===== src/rtl/riscv_lsu.sv =====
// Load-store unit: decodes size/alignment, runs a ready-handshake memory access
// and returns extended load data with misaligned, illegal-size and timeout errors.
module riscv_lsu #(
    parameter int unsigned TIMEOUT = 16
) (
    input  logic        clk_i,
    input  logic        rst_i,
    input  logic        lsu_req_i,
    input  logic        lsu_we_i,
    input  logic [2:0]  lsu_size_i,
    input  logic [31:0] lsu_addr_i,
    input  logic [31:0] lsu_data_i,
    output logic [31:0] lsu_data_o,
    output logic        lsu_stall_o,
    output logic        lsu_err_o,
    output logic [1:0]  lsu_err_cause_o,
    output logic        mem_req_o,
    output logic        mem_we_o,
    output logic [3:0]  mem_be_o,
    output logic [31:0] mem_addr_o,
    output logic [31:0] mem_wd_o,
    input  logic [31:0] mem_rd_i,
    input  logic        mem_ready_i
);

    typedef enum logic [1:0] {StIdle, StWait, StResp} state_e;

    localparam int unsigned CntW = (TIMEOUT > 1) ? $clog2(TIMEOUT) : 1;
    localparam logic [CntW-1:0] CntMax = CntW'(TIMEOUT - 1);

    state_e          r_state, w_state_next;
    logic [CntW-1:0] r_cnt, w_cnt_next;
    logic [31:0]     r_rdata, w_rdata_next;
    logic            r_timeout, w_timeout_next;

    logic            w_illegal, w_misalign;
    logic [3:0]      w_be;
    logic [31:0]     w_wd;
    logic [31:0]     w_shift;
    logic [31:0]     w_load;
    logic            w_mem_req, w_stall, w_err;
    logic [1:0]      w_cause;

    // Access decode: legality, alignment, byte lanes and replicated store data.
    always_comb begin
        w_illegal  = 1'b0;
        w_misalign = 1'b0;
        w_be       = 4'b0000;
        w_wd       = 32'h0;
        unique case (lsu_size_i)
            3'd0, 3'd4: begin
                w_be = 4'b0001 << lsu_addr_i[1:0];
                w_wd = {4{lsu_data_i[7:0]}};
            end
            3'd1, 3'd5: begin
                w_misalign = lsu_addr_i[0];
                w_be       = lsu_addr_i[1] ? 4'b1100 : 4'b0011;
                w_wd       = {2{lsu_data_i[15:0]}};
            end
            3'd2: begin
                w_misalign = (lsu_addr_i[1:0] != 2'b00);
                w_be       = 4'b1111;
                w_wd       = lsu_data_i;
            end
            default: w_illegal = 1'b1;
        endcase
    end

    always_comb begin
        w_state_next   = r_state;
        w_cnt_next     = r_cnt;
        w_rdata_next   = r_rdata;
        w_timeout_next = r_timeout;
        w_mem_req      = 1'b0;
        w_stall        = 1'b0;
        w_err          = 1'b0;
        w_cause        = 2'b00;
        unique case (r_state)
            StIdle: begin
                if (lsu_req_i) begin
                    if (w_illegal) begin
                        w_err   = 1'b1;
                        w_cause = 2'b10;
                    end else if (w_misalign) begin
                        w_err   = 1'b1;
                        w_cause = 2'b01;
                    end else begin
                        w_mem_req      = 1'b1;
                        w_stall        = 1'b1;
                        w_timeout_next = 1'b0;
                        if (mem_ready_i) begin
                            w_rdata_next = mem_rd_i;
                            w_state_next = StResp;
                        end else begin
                            w_cnt_next   = '0;
                            w_state_next = StWait;
                        end
                    end
                end
            end
            StWait: begin
                // lsu_req_i is deliberately ignored here; the access always completes.
                w_mem_req = 1'b1;
                w_stall   = 1'b1;
                if (mem_ready_i) begin
                    w_rdata_next = mem_rd_i;
                    w_state_next = StResp;
                end else if ((TIMEOUT != 0) && (r_cnt == CntMax)) begin
                    w_timeout_next = 1'b1;
                    w_state_next   = StResp;
                end else begin
                    w_cnt_next = r_cnt + 1'b1;
                end
            end
            StResp: begin
                w_state_next = StIdle;
                if (r_timeout) begin
                    w_err   = 1'b1;
                    w_cause = 2'b11;
                end
            end
            default: w_state_next = StIdle;
        endcase
    end

    // Load extraction from the latched word; size/addr are held stable through RESP.
    always_comb begin
        w_shift = r_rdata >> {lsu_addr_i[1:0], 3'b000};
        w_load  = 32'h0;
        unique case (lsu_size_i)
            3'd0:    w_load = {{24{w_shift[7]}}, w_shift[7:0]};
            3'd4:    w_load = {24'h0, w_shift[7:0]};
            3'd1:    w_load = lsu_addr_i[1] ? {{16{r_rdata[31]}}, r_rdata[31:16]}
                                            : {{16{r_rdata[15]}}, r_rdata[15:0]};
            3'd5:    w_load = lsu_addr_i[1] ? {16'h0, r_rdata[31:16]} : {16'h0, r_rdata[15:0]};
            3'd2:    w_load = r_rdata;
            default: w_load = 32'h0;
        endcase
    end

    always_ff @(posedge clk_i) begin
        if (rst_i) begin
            r_state   <= StIdle;
            r_cnt     <= '0;
            r_rdata   <= 32'h0;
            r_timeout <= 1'b0;
        end else begin
            r_state   <= w_state_next;
            r_cnt     <= w_cnt_next;
            r_rdata   <= w_rdata_next;
            r_timeout <= w_timeout_next;
        end
    end

    assign mem_req_o       = w_mem_req & ~rst_i;
    assign mem_we_o        = mem_req_o & lsu_we_i;
    assign mem_be_o        = mem_req_o ? w_be : 4'b0000;
    assign mem_addr_o      = mem_req_o ? {lsu_addr_i[31:2], 2'b00} : 32'h0;
    assign mem_wd_o        = mem_req_o ? w_wd : 32'h0;
    assign lsu_stall_o     = w_stall & ~rst_i;
    assign lsu_err_o       = w_err & ~rst_i;
    assign lsu_err_cause_o = rst_i ? 2'b00 : w_cause;
    assign lsu_data_o      = (!rst_i && (r_state == StResp) && !lsu_we_i && !r_timeout)
                             ? w_load : 32'h0;

endmodule


===== config.mk =====
export PLATFORM = ihp-sg13g2
export DESIGN_NAME = riscv_lsu
export DESIGN_NICKNAME = d
export VERILOG_FILES = /design/src/rtl/riscv_lsu.sv
export SDC_FILE = /design/constraint.sdc
export NUM_CORES = 1
export LEC_CHECK = 0
export ABC_AREA = 1
export BUFFER_PORTS_ARGS = -buffer_cell sg13g2_buf_1
export CAP_MARGIN = 20
export CELL_PAD_IN_SITES_DETAIL_PLACEMENT = 0
export CELL_PAD_IN_SITES_GLOBAL_PLACEMENT = 2
export CORE_MARGIN = 25
export CORE_UTILIZATION = 23
export CTS_BUF_LIST = sg13g2_buf_16
export DETAILED_ROUTE_END_ITERATION = 6
export PLACE_DENSITY_LB_ADDON = 0.1
export SETUP_SLACK_MARGIN = 0.2
export SYNTH_ARGS = -nofsm -noshare
export SYNTH_HDL_FRONTEND = slang
export SYNTH_SLANG_ARGS = --single-unit

===== constraint.sdc =====
create_clock -name clk_i -period 1.5 [get_ports clk_i]
set_clock_uncertainty 0.15 [all_clocks]
set_input_delay 0.3 -clock clk_i [delete_from_list [all_inputs] [get_ports clk_i]]
set_output_delay 0.3 -clock clk_i [all_outputs]
set_load 0.005 [all_outputs]

==> impl_metrics.toml, run 1 <==
[floorplanning]
dieHeight_um = 218.0
start_util = 0.2331
die_area_um2 = 47540
top_level_ports = 210
core_um2 = 27860
rows = 44
die_x_um = 218.0
tapCellCount = 0

[timing]
worst_slack_ps = -232.8
drv_fanout = 0
setup_viol = 103
slew_headroom = 0.9225
rsz0062_at_grt = "true"
period_needed_ps = 1733
tightest_slew_ps = 194.3
slew_violations = 0
max_freq_ghz = 0.5771
hold_viol = 0
post-route-period-util = 1.155

[synth]
yosysUniqueCellTypes = 27
ys_ff_latch = 39
avgSynthCellArea_um2 = 11.23
post_synth_instance_area_um2 = 6494
synth.yosys.seq_area_share = 0.2942
yosys_warnings = 1
syn_inst = 578

[clocking]
cts_hold_buf = 0
root_buffer = "buf_16"
clkLatencyLatePin_ps = 160
clockBufferDepth = 2
cts.clk_slew.worst_paths_ps = 20
cts-buffers-inserted = 9
cts_sinks = 39
h-tree-depth = 3
cts_tree = "built"

[global_route]
grtUsageTotal = 0.07106
grt_pass1_vias = 4928
busiest_layer = "Metal2"
grt.metal4_usage = 0
antenna_found_initial = 0
overflow = 0
grt_pass1_wl_um = 37500
grt_use_metal2 = 0.1788
grt_max_degree = 9
grt_util_metal3 = 0.1124

[placement]
hpwlAfterDp_um = 22230
place_area_um2 = 9399
placed_cells = 901
portBuffers = 207
gp_congestion = 0.6402

[layout]
insertedDiodeCount = 0
design_area_um2 = 11140
area_growth_pct = 71.50
fin_util = 0.3997
stdcell_count = 939
drive_gt1_frac = 0.3429
nNetsFinal = 1044

[drt]
via_per_inst = 5.026
via_count = 4719
drc_errors = 0
drt_iter0_drc = 210
final_antenna_net_count = 0
dr.pass1.iters = 4
wl_um = 26160
routedWlPerCell_um = 27.86

[critical_path]
crit_start = "lsu_addr_i[1]"
r2r_start = "r_state[0]"
critical_path_required_ps = 1050
cp.arrival_ps = 1280
endpoint_kind = "output pin"
crit_fanout = 7
path_class = "input pin to output pin"
cp-start-kind = "input pin"

[outcome]
status = "finished with violations"
violations = "negative setup slack"

[run]
cap_violations = 0

[pwr]
power_leakage_nw = 1111
power_mw = 3.676
powerDensity_nw_per_um2 = 330.1
ir_drop_mv = 9.443

[min_path]
min_from = "r_cnt[3]"
hold_class = "flip-flop to flip-flop"
## cell families after synthesis
family	Yosys count	share of synthesized area
compound gates	97	0.1455
simple gates	331	0.4225
flops	39	0.2942
other cells	2	0.002235
buf+inv	109	0.1355
## through the flow
stage          hold slack [ps]  setup WS [ps]  TNS, ps
6_report                 162.6         -232.8   -15700
5_1_grt                  186.9         -360.9   -27940
4_1_cts                  165.4         -248.6   -18810
3_5_place_dp             157.8         -400.1   -40050
3_3_place_gp             160.3         -310.6   -32030
2_1_floorplan            132.6         -123.8    -5097
## where the power goes
group / internal, mW / switching [mW] / total, mW
Combinational: 0.476 / 0.419 / 0.895
Sequential: 1.51 / 0.0468 / 1.56
Clock: 0.872 / 0.351 / 1.22
## repair_timing
item,CTS,global route
endpoints found under the setup margin,141,142
pin swaps,18,12
setup buffers,19,9
resized for setup,179,43
## cell usage after synthesis (all sizes together)
master | number | area share
nor2b | 34 | 0.058
nor2 | 97 | 0.11
buf | 46 | 0.080
dfrbpq | 39 | 0.29
nor3 | 11 | 0.015
tielo | 1 | 0.0011
a221oi | 1 | 0.0022
nand3 | 61 | 0.085
nand2 | 96 | 0.11
nand2b | 28 | 0.039
a21oi | 66 | 0.093
o21ai | 6 | 0.0084
tiehi | 1 | 0.0011
a22oi | 18 | 0.030
inv | 63 | 0.056
nand4 | 4 | 0.0067
a21o | 6 | 0.012
## routing by layer
layer   wire [um]  vias up
Metal1          -     2559
Metal5          0        -
Metal3      11570       45
Metal2      14370     2115
Metal4        211        0
## sequential cells by signal, summed over array words and instances (netlist names)
signal / cells
r_state: 2
r_rdata: 32
r_cnt: 4
r_timeout: 1
## final timing paths
path	depth (start not counted)	slack, ps	endpoint
hold reg to reg	2	160	r_cnt[3]
hold / removal	2	160	r_cnt[3]
setup reg to reg	11	140	r_rdata[13]
setup / recovery	13	-230	mem_addr_o[2]
## cell usage in the layout, fill, tap and decap left out, types with 4 or more instances in the layout
cell / Yosys / layout
a22oi_1: 18 / 18
buf_4: 11 / 11
nor3_2: 0 / 7
a21oi_2: 1 / 59
a21oi_1: 65 / 7
buf_8: 1 / 30
tiehi: 1 / 39
buf_16: 2 / 23
o21ai_1: 6 / 6
inv_4: 3 / 5
inv_1: 59 / 54
nor2_1: 96 / 77
a21o_1: 6 / 6
dfrbpq_1: 39 / 37
nand4_1: 4 / 4
nor3_1: 11 / 4
nand2_1: 93 / 81
nor2b_1: 15 / 10
nand2b_1: 28 / 27
nor2_2: 1 / 20
buf_1: 25 / 183
nor2b_2: 19 / 24
nand3_1: 61 / 61
buf_2: 7 / 120
nand2_2: 3 / 15
## cell type report
cell class              instances  area, um2
clock buffers                   9      408.2
clock inverters                 1      5.443
fillers                      1881      16730
inverters                      63      401.0
multi-input cells             428       4191
flip-flops and latches         39       1914
tie cells                      41      297.6
repair buffers                358       3919
## worst max-delay path, cell delays in order
cell,delay [ps]
buf_16,60
inv_4,40
nand2_2,60
nand3_1,60
nand4_1,120
buf_2,110
nand2_2,40
nand2_2,70
buf_4,90
buf_8,80
buf_4,90
nor2b_1,70
buf_2,100
Note: power is estimated with default switching activity, not from simulation.
==> inputs of run 2 (changes only) <==
--- a/config.mk
+++ b/config.mk
@@ -14,6 +14,7 @@
 export CORE_UTILIZATION = 23
 export CTS_BUF_LIST = sg13g2_buf_16
 export DETAILED_ROUTE_END_ITERATION = 6
+export GPL_TIMING_DRIVEN = 0
 export PLACE_DENSITY_LB_ADDON = 0.1
 export SETUP_SLACK_MARGIN = 0.2
 export SYNTH_ARGS = -nofsm -noshare
==> run 2 against run 1 <==
The flow still finishes with violations (negative setup slack). Fmax shrank 11%. Via count up 3.5%. Design area increased by 8.5%. Critical path depth is 3 higher. Sequential cell count is the same. Core utilization is 3.4 points higher. Non-clock buffer count up 13.
==> impl_metrics.toml, run 2 (same netlist as run 1, synthesis figures left out) <==
[outcome]
status = "finished with violations"
violations = "negative setup slack"

[timing]
tightest_slew_ps = 279.0
post-route-period-util = 1.305
hold_viol = 0
rsz0062_at_grt = "true"
period_needed_ps = 1958
drv_fanout = 0
worst_slack_ps = -457.6
slew_headroom = 0.8887
slew_violations = 0
max_freq_ghz = 0.5108
setup_viol = 137

[critical_path]
cp-start-kind = "input pin"
crit_fanout = 5
path_cells = "buf_16, inv_8, buf_16, nand2_2, buf_1, nand3_1, nand4_1, buf_2, nand2_2, nand2_2, buf_8, buf_16, buf_1, buf_8, nor3_2, buf_2"
worst_path_max_delay_cell = "buf_2"
r2r_slack_ps = -110
endpoint_kind = "output pin"
r2r-end = "r_rdata[15]"
path_class = "input pin to output pin"
reg2regPathDepth = 14
cp_slowest_stage_delay_ps = 120
critical_path_required_ps = 1050
r2r_start = "r_state[1]"
cp.buffers_inverters = 10
cp.arrival_ps = 1510
crit_family = "buffers and inverters"

[global_route]
grt_pass1_vias = 5161
antenna_found_initial = 0
grt_pass1_wl_um = 40560
grt_max_degree = 9
grtUsageTotal = 0.07704
overflow = 0

[clocking]
h-tree-depth = 3
clockBufferDepth = 2
cts_tree = "built"
clkLatencyLatePin_ps = 160
root_buffer = "buf_16"
cts_hold_buf = 0
cts_sinks = 39
cts.clk_slew.worst_paths_ps = 20
cts-buffers-inserted = 9

[layout]
nNetsFinal = 1057
largest_reg_flops = 32
final_cell_mix = "168 x buf_1, 132 x buf_2, 77 x nand2_1, 61 x nand3_1, 61 x a21oi_2"
largestRegisters = "r_rdata: 32 flops, r_cnt: 4 flops, r_state: 2 flops"
drive_gt1_frac = 0.4013
design_area_um2 = 12090
area_growth_pct = 86.14
fin_util = 0.4338
insertedDiodeCount = 0
top_register = "r_rdata"
layout_commonest_cell = "buf_1"

[drt]
via_per_inst = 5.132
via_count = 4886
final_antenna_net_count = 0
dr.pass1.iters = 4
wl_um = 28270
drt_iter0_drc = 221
routedWlPerCell_um = 29.69
drc_errors = 0

[placement]
hpwlAfterDp_um = 23280
portBuffers = 205
gp_congestion = 0.6476
place_area_um2 = 9057

[floorplanning]
rows = 44
dieHeight_um = 218.0
tapCellCount = 0
die_x_um = 218.0
top_level_ports = 210
start_util = 0.2331
core_um2 = 27860
die_area_um2 = 47540

[min_path]
min_from = "r_timeout"
hold_class = "flip-flop to flip-flop"
hold_depth = 2
holdPathEnd = "r_timeout"

[pwr]
power_mw = 3.792
powerDensity_nw_per_um2 = 313.7
power_leakage_nw = 1071
ir_drop_mv = 8.270

[run]
cap_violations = 0
-- run 2: cell count changes in the layout (fill, tap and decap cells not counted), sizes merged --
| cell | delta |
|---|---|
| buf | +13 |
-- run 2: tightest hold or removal path, stage by stage, from the launching register on --
cell      delay, ps
dfrbpq_1        180
a22oi_1          70
nor2_1           40
-- run 2: what timing repair did --
action | in CTS | in global routing
pin swaps | 16 | 34
setup buffers | 59 | 19
endpoints found under the setup margin | 143 | 142
gates cloned | 0 | 0
gates resized for setup | 268 | 104
-- run 2: final cells by class --
type / count / area [um2]
Fill cell: 1842 / 15770
Clock inverter: 1 / 5.443
Sequential cell: 39 / 1912
Inverter: 63 / 422.8
Multi-Input combinational cell: 428 / 4316
Clock buffer: 9 / 408.2
Timing Repair Buffer: 325 / 3785
Buffer: 46 / 939.9
Tie cell: 41 / 297.6
-- run 2: worst max path at each step --
| stage | depth (start not counted) | end | slack (ps) | start |
|---|---|---|---|---|
| 3_5_place_dp | 17 | mem_addr_o[25] | -1490 | lsu_size_i[1] |
| 4_1_cts | 17 | mem_addr_o[22] | -420 | lsu_addr_i[1] |
| 2_1_floorplan | 12 | mem_req_o | -120 | lsu_addr_i[0] |
| 5_1_grt | 17 | mem_addr_o[15] | -520 | lsu_addr_i[1] |
| 3_3_place_gp | 14 | mem_req_o | -650 | lsu_size_i[1] |
| 6_report | 16 | mem_wd_o[5] | -460 | lsu_addr_i[1] |
-- run 2: through the flow --
stage | setup WS, ps | setup TNS [ps] | std cells | hold WS (ps)
floorplan | -123.8 | -5097 | 617 | 132.6
global placement | -647.8 | -63340 | 822 | 163.4
detailed placement | -1490 | -137490 | 864 | 168.6
CTS | -417.2 | -38670 | 933 | 178.9
global route | -523.4 | -51760 | 952 | 185.7
finish | -457.6 | -42160 | 952 | 171.2
-- run 2: metal layers --
metal   part of all wire  wire [um]  up-vias  global-route usage
Metal3              0.45      12780       80              0.1255
Metal2              0.52      14780     2218              0.1850
Metal4             0.025        702        0            0.004229
Metal1                 -          -     2588                   -
Metal5                 0          0        -                   0
-- run 2: where the power goes --
| part | internal (mW) | switching [mW] |
|---|---|---|
| registers | 1.51 | 0.0594 |
| logic | 0.543 | 0.447 |
| clock network | 0.872 | 0.358 |
| total | 2.93 | 0.865 |
==> inputs of run 3 (changes only) <==
--- a/config.mk
+++ b/config.mk
@@ -11,7 +11,7 @@
 export CELL_PAD_IN_SITES_DETAIL_PLACEMENT = 0
 export CELL_PAD_IN_SITES_GLOBAL_PLACEMENT = 2
 export CORE_MARGIN = 25
-export CORE_UTILIZATION = 23
+export CORE_UTILIZATION = 26
 export CTS_BUF_LIST = sg13g2_buf_16
 export DETAILED_ROUTE_END_ITERATION = 6
 export GPL_TIMING_DRIVEN = 0
==> constraint.sdc (replaced) <==
create_clock -name clk_i -period 1.9 [get_ports clk_i]
set_clock_uncertainty 0.15 [all_clocks]
set_input_delay 0.38 -clock clk_i [delete_from_list [all_inputs] [get_ports clk_i]]
set_output_delay 0.38 -clock clk_i [all_outputs]
set_load 0.005 [all_outputs]
==> run 3 against run 2 <==
The run still ends with negative setup slack unresolved. First-iteration DRC count rose by 69%. Sequential cell count unchanged. Count of clock-buffer cells in the layout unchanged. Total power down 17%. Register-to-register slack is essentially flat. Critical path type unchanged. Largest cell class unchanged.
==> impl_metrics.toml, run 3 (same netlist as run 1, synthesis figures left out) <==
[layout]
largest_reg_flops = 32
insertedDiodeCount = 0
top_register = "r_rdata"
nNetsFinal = 1075
layout_commonest_cell = "buf_1"
area_growth_pct = 99.78
fillers = 1470
drive_gt1_frac = 0.4134
largestRegisters = "r_rdata: 32 flops, r_cnt: 4 flops, r_state: 2 flops"
fin_util = 0.5317
final_cell_mix = "184 x buf_1, 116 x buf_2, 82 x nand2_1, 68 x nor2_2"

[drt]
dr.pass1.iters = 4
wl_metal4_um = 1033
routedWlPerCell_um = 30.01
dr_wl_metal3_um = 13750
drt_iter0_drc = 374
wl_um = 29110
metal2_length_um = 14330
via_per_inst = 5.300
final_antenna_net_count = 0
via_count = 5141
drc_errors = 0

[critical_path]
worst_path_max_delay_cell = "nand4_1"
path_class = "input pin to output pin"
cp_slowest_stage_delay_ps = 130
path_cells = "buf_16, inv_8, buf_16, nand2_2, inv_4, buf_16, nand2_2, nand4_1, buf_1, nand2_2, nand2_2, buf_8, buf_16, buf_16, buf_16, buf_16, inv_8, buf_1, buf_2"
critical_path_required_ps = 1370
crit_fanout = 8
cp.arrival_ps = 1620
endpoint_kind = "output pin"
crit_top_cell = "buf_16"
cp-start-kind = "input pin"

[timing]
max_freq_ghz = 0.4646
fin_hold_ws_ps = 167.5
slew_headroom = 0.8906
period_needed_ps = 2152
slew_violations = 0
worst_slack_ps = -252.5
setup_tns_ps = -23110
rsz0062_at_grt = "true"
post-route-period-util = 1.133
tightest_slew_ps = 274.3
hold_viol = 0
drv_fanout = 0
setup_viol = 133

[floorplanning]
tapCellCount = 0
top_level_ports = 210
die_x_um = 208.0
start_util = 0.2661
die_area_um2 = 43280
core_um2 = 24400
rows = 41
dieHeight_um = 208.0

[outcome]
violations = "negative setup slack"
status = "finished with violations"

[clocking]
clkLatencyLatePin_ps = 170
cts_sinks = 39
root_buffer = "buf_16"
cts_hold_buf = 0
cts.clk_slew.worst_paths_ps = 20
cts_tree = "built"
cts-buffers-inserted = 9
h-tree-depth = 3
clockBufferDepth = 2

[min_path]
hold_class = "flip-flop to flip-flop"

[pwr]
ir_drop_mv = 9.626
power_leakage_nw = 835.7
powerDensity_nw_per_um2 = 243.3

[run]
cap_violations = 0

[global_route]
grt_pass1_vias = 5236
grt_max_degree = 9
grtUsageTotal = 0.08529
overflow = 0
grt_pass1_wl_um = 40360
antenna_found_initial = 0

[placement]
portBuffers = 205
hpwlAfterDp_um = 22780
dpl_worst_slack_ps = -1232
gp_congestion = 0.6244
run 3: changes by cell type in the layout (fill, tap and decap cells not counted), moves of 5 or more:
cell and change:
nand2_2 -5, buf_1 +16, nor2_1 -23, nand2_1 +5
nor2_2 +23, buf_2 -16, buf_16 +19
run 3: power by group:
part / internal [mW] / switching, mW / total [mW]
sequential: 1.19 / 0.0504 / 1.24
clock: 0.688 / 0.280 / 0.969
combinational: 0.556 / 0.388 / 0.945
run 3: final cells by class:
type,instances,area [um2],share of cell area
plain buffers,46,1116,0.08601
clock buffers,9,408.2,0.03147
clock inverters,1,5.443,0.0004196
inverters,63,419.1,0.03231
multi-input cells,428,4389,0.3383
flip-flops and latches,39,1911,0.1473
tie cells,41,297.6,0.02294
repair buffers,343,4427,0.3413
run 3: final timing paths:
path                               startpoint     endpoint  slack, ps  cells past startpoint
worst max-delay path            lsu_size_i[1]    mem_req_o       -250                     19
worst min-delay path                 r_cnt[3]     r_cnt[3]        170                      2
worst max register to register     r_state[1]  r_rdata[19]       -100                     21
worst min register to register       r_cnt[3]     r_cnt[3]        170                      2
run 3: critical path: cells and delay by family:
| family | cells | cell delay [ps] |
|---|---|---|
| buffers and inverters | 14 | 900 |
| AND/OR/NAND/NOR | 5 | 330 |
run 3: stage by stage:
stage / std cells / total power, mW / instance area (um2)
floorplan: 617 / 1.530 / 6962
global placement: 822 / 1.713 / 8450
CTS: 950 / 2.954 / 11670
finish: 970 / 3.156 / 12970
global route: 970 / 3.281 / 12970
detailed placement: 864 / 1.741 / 8754
run 3: routing by layer:
layer	GRT usage	share of wire
Metal2	0.1994	0.49
Metal3	0.1465	0.47
Metal4	0.0006165	0.035
Metal5	0	0
run 3: repair_timing:
item,in CTS,in global routing
gates resized for setup,365,119
setup buffers,76,20
pin swaps,64,30
setup endpoints to repair,141,137
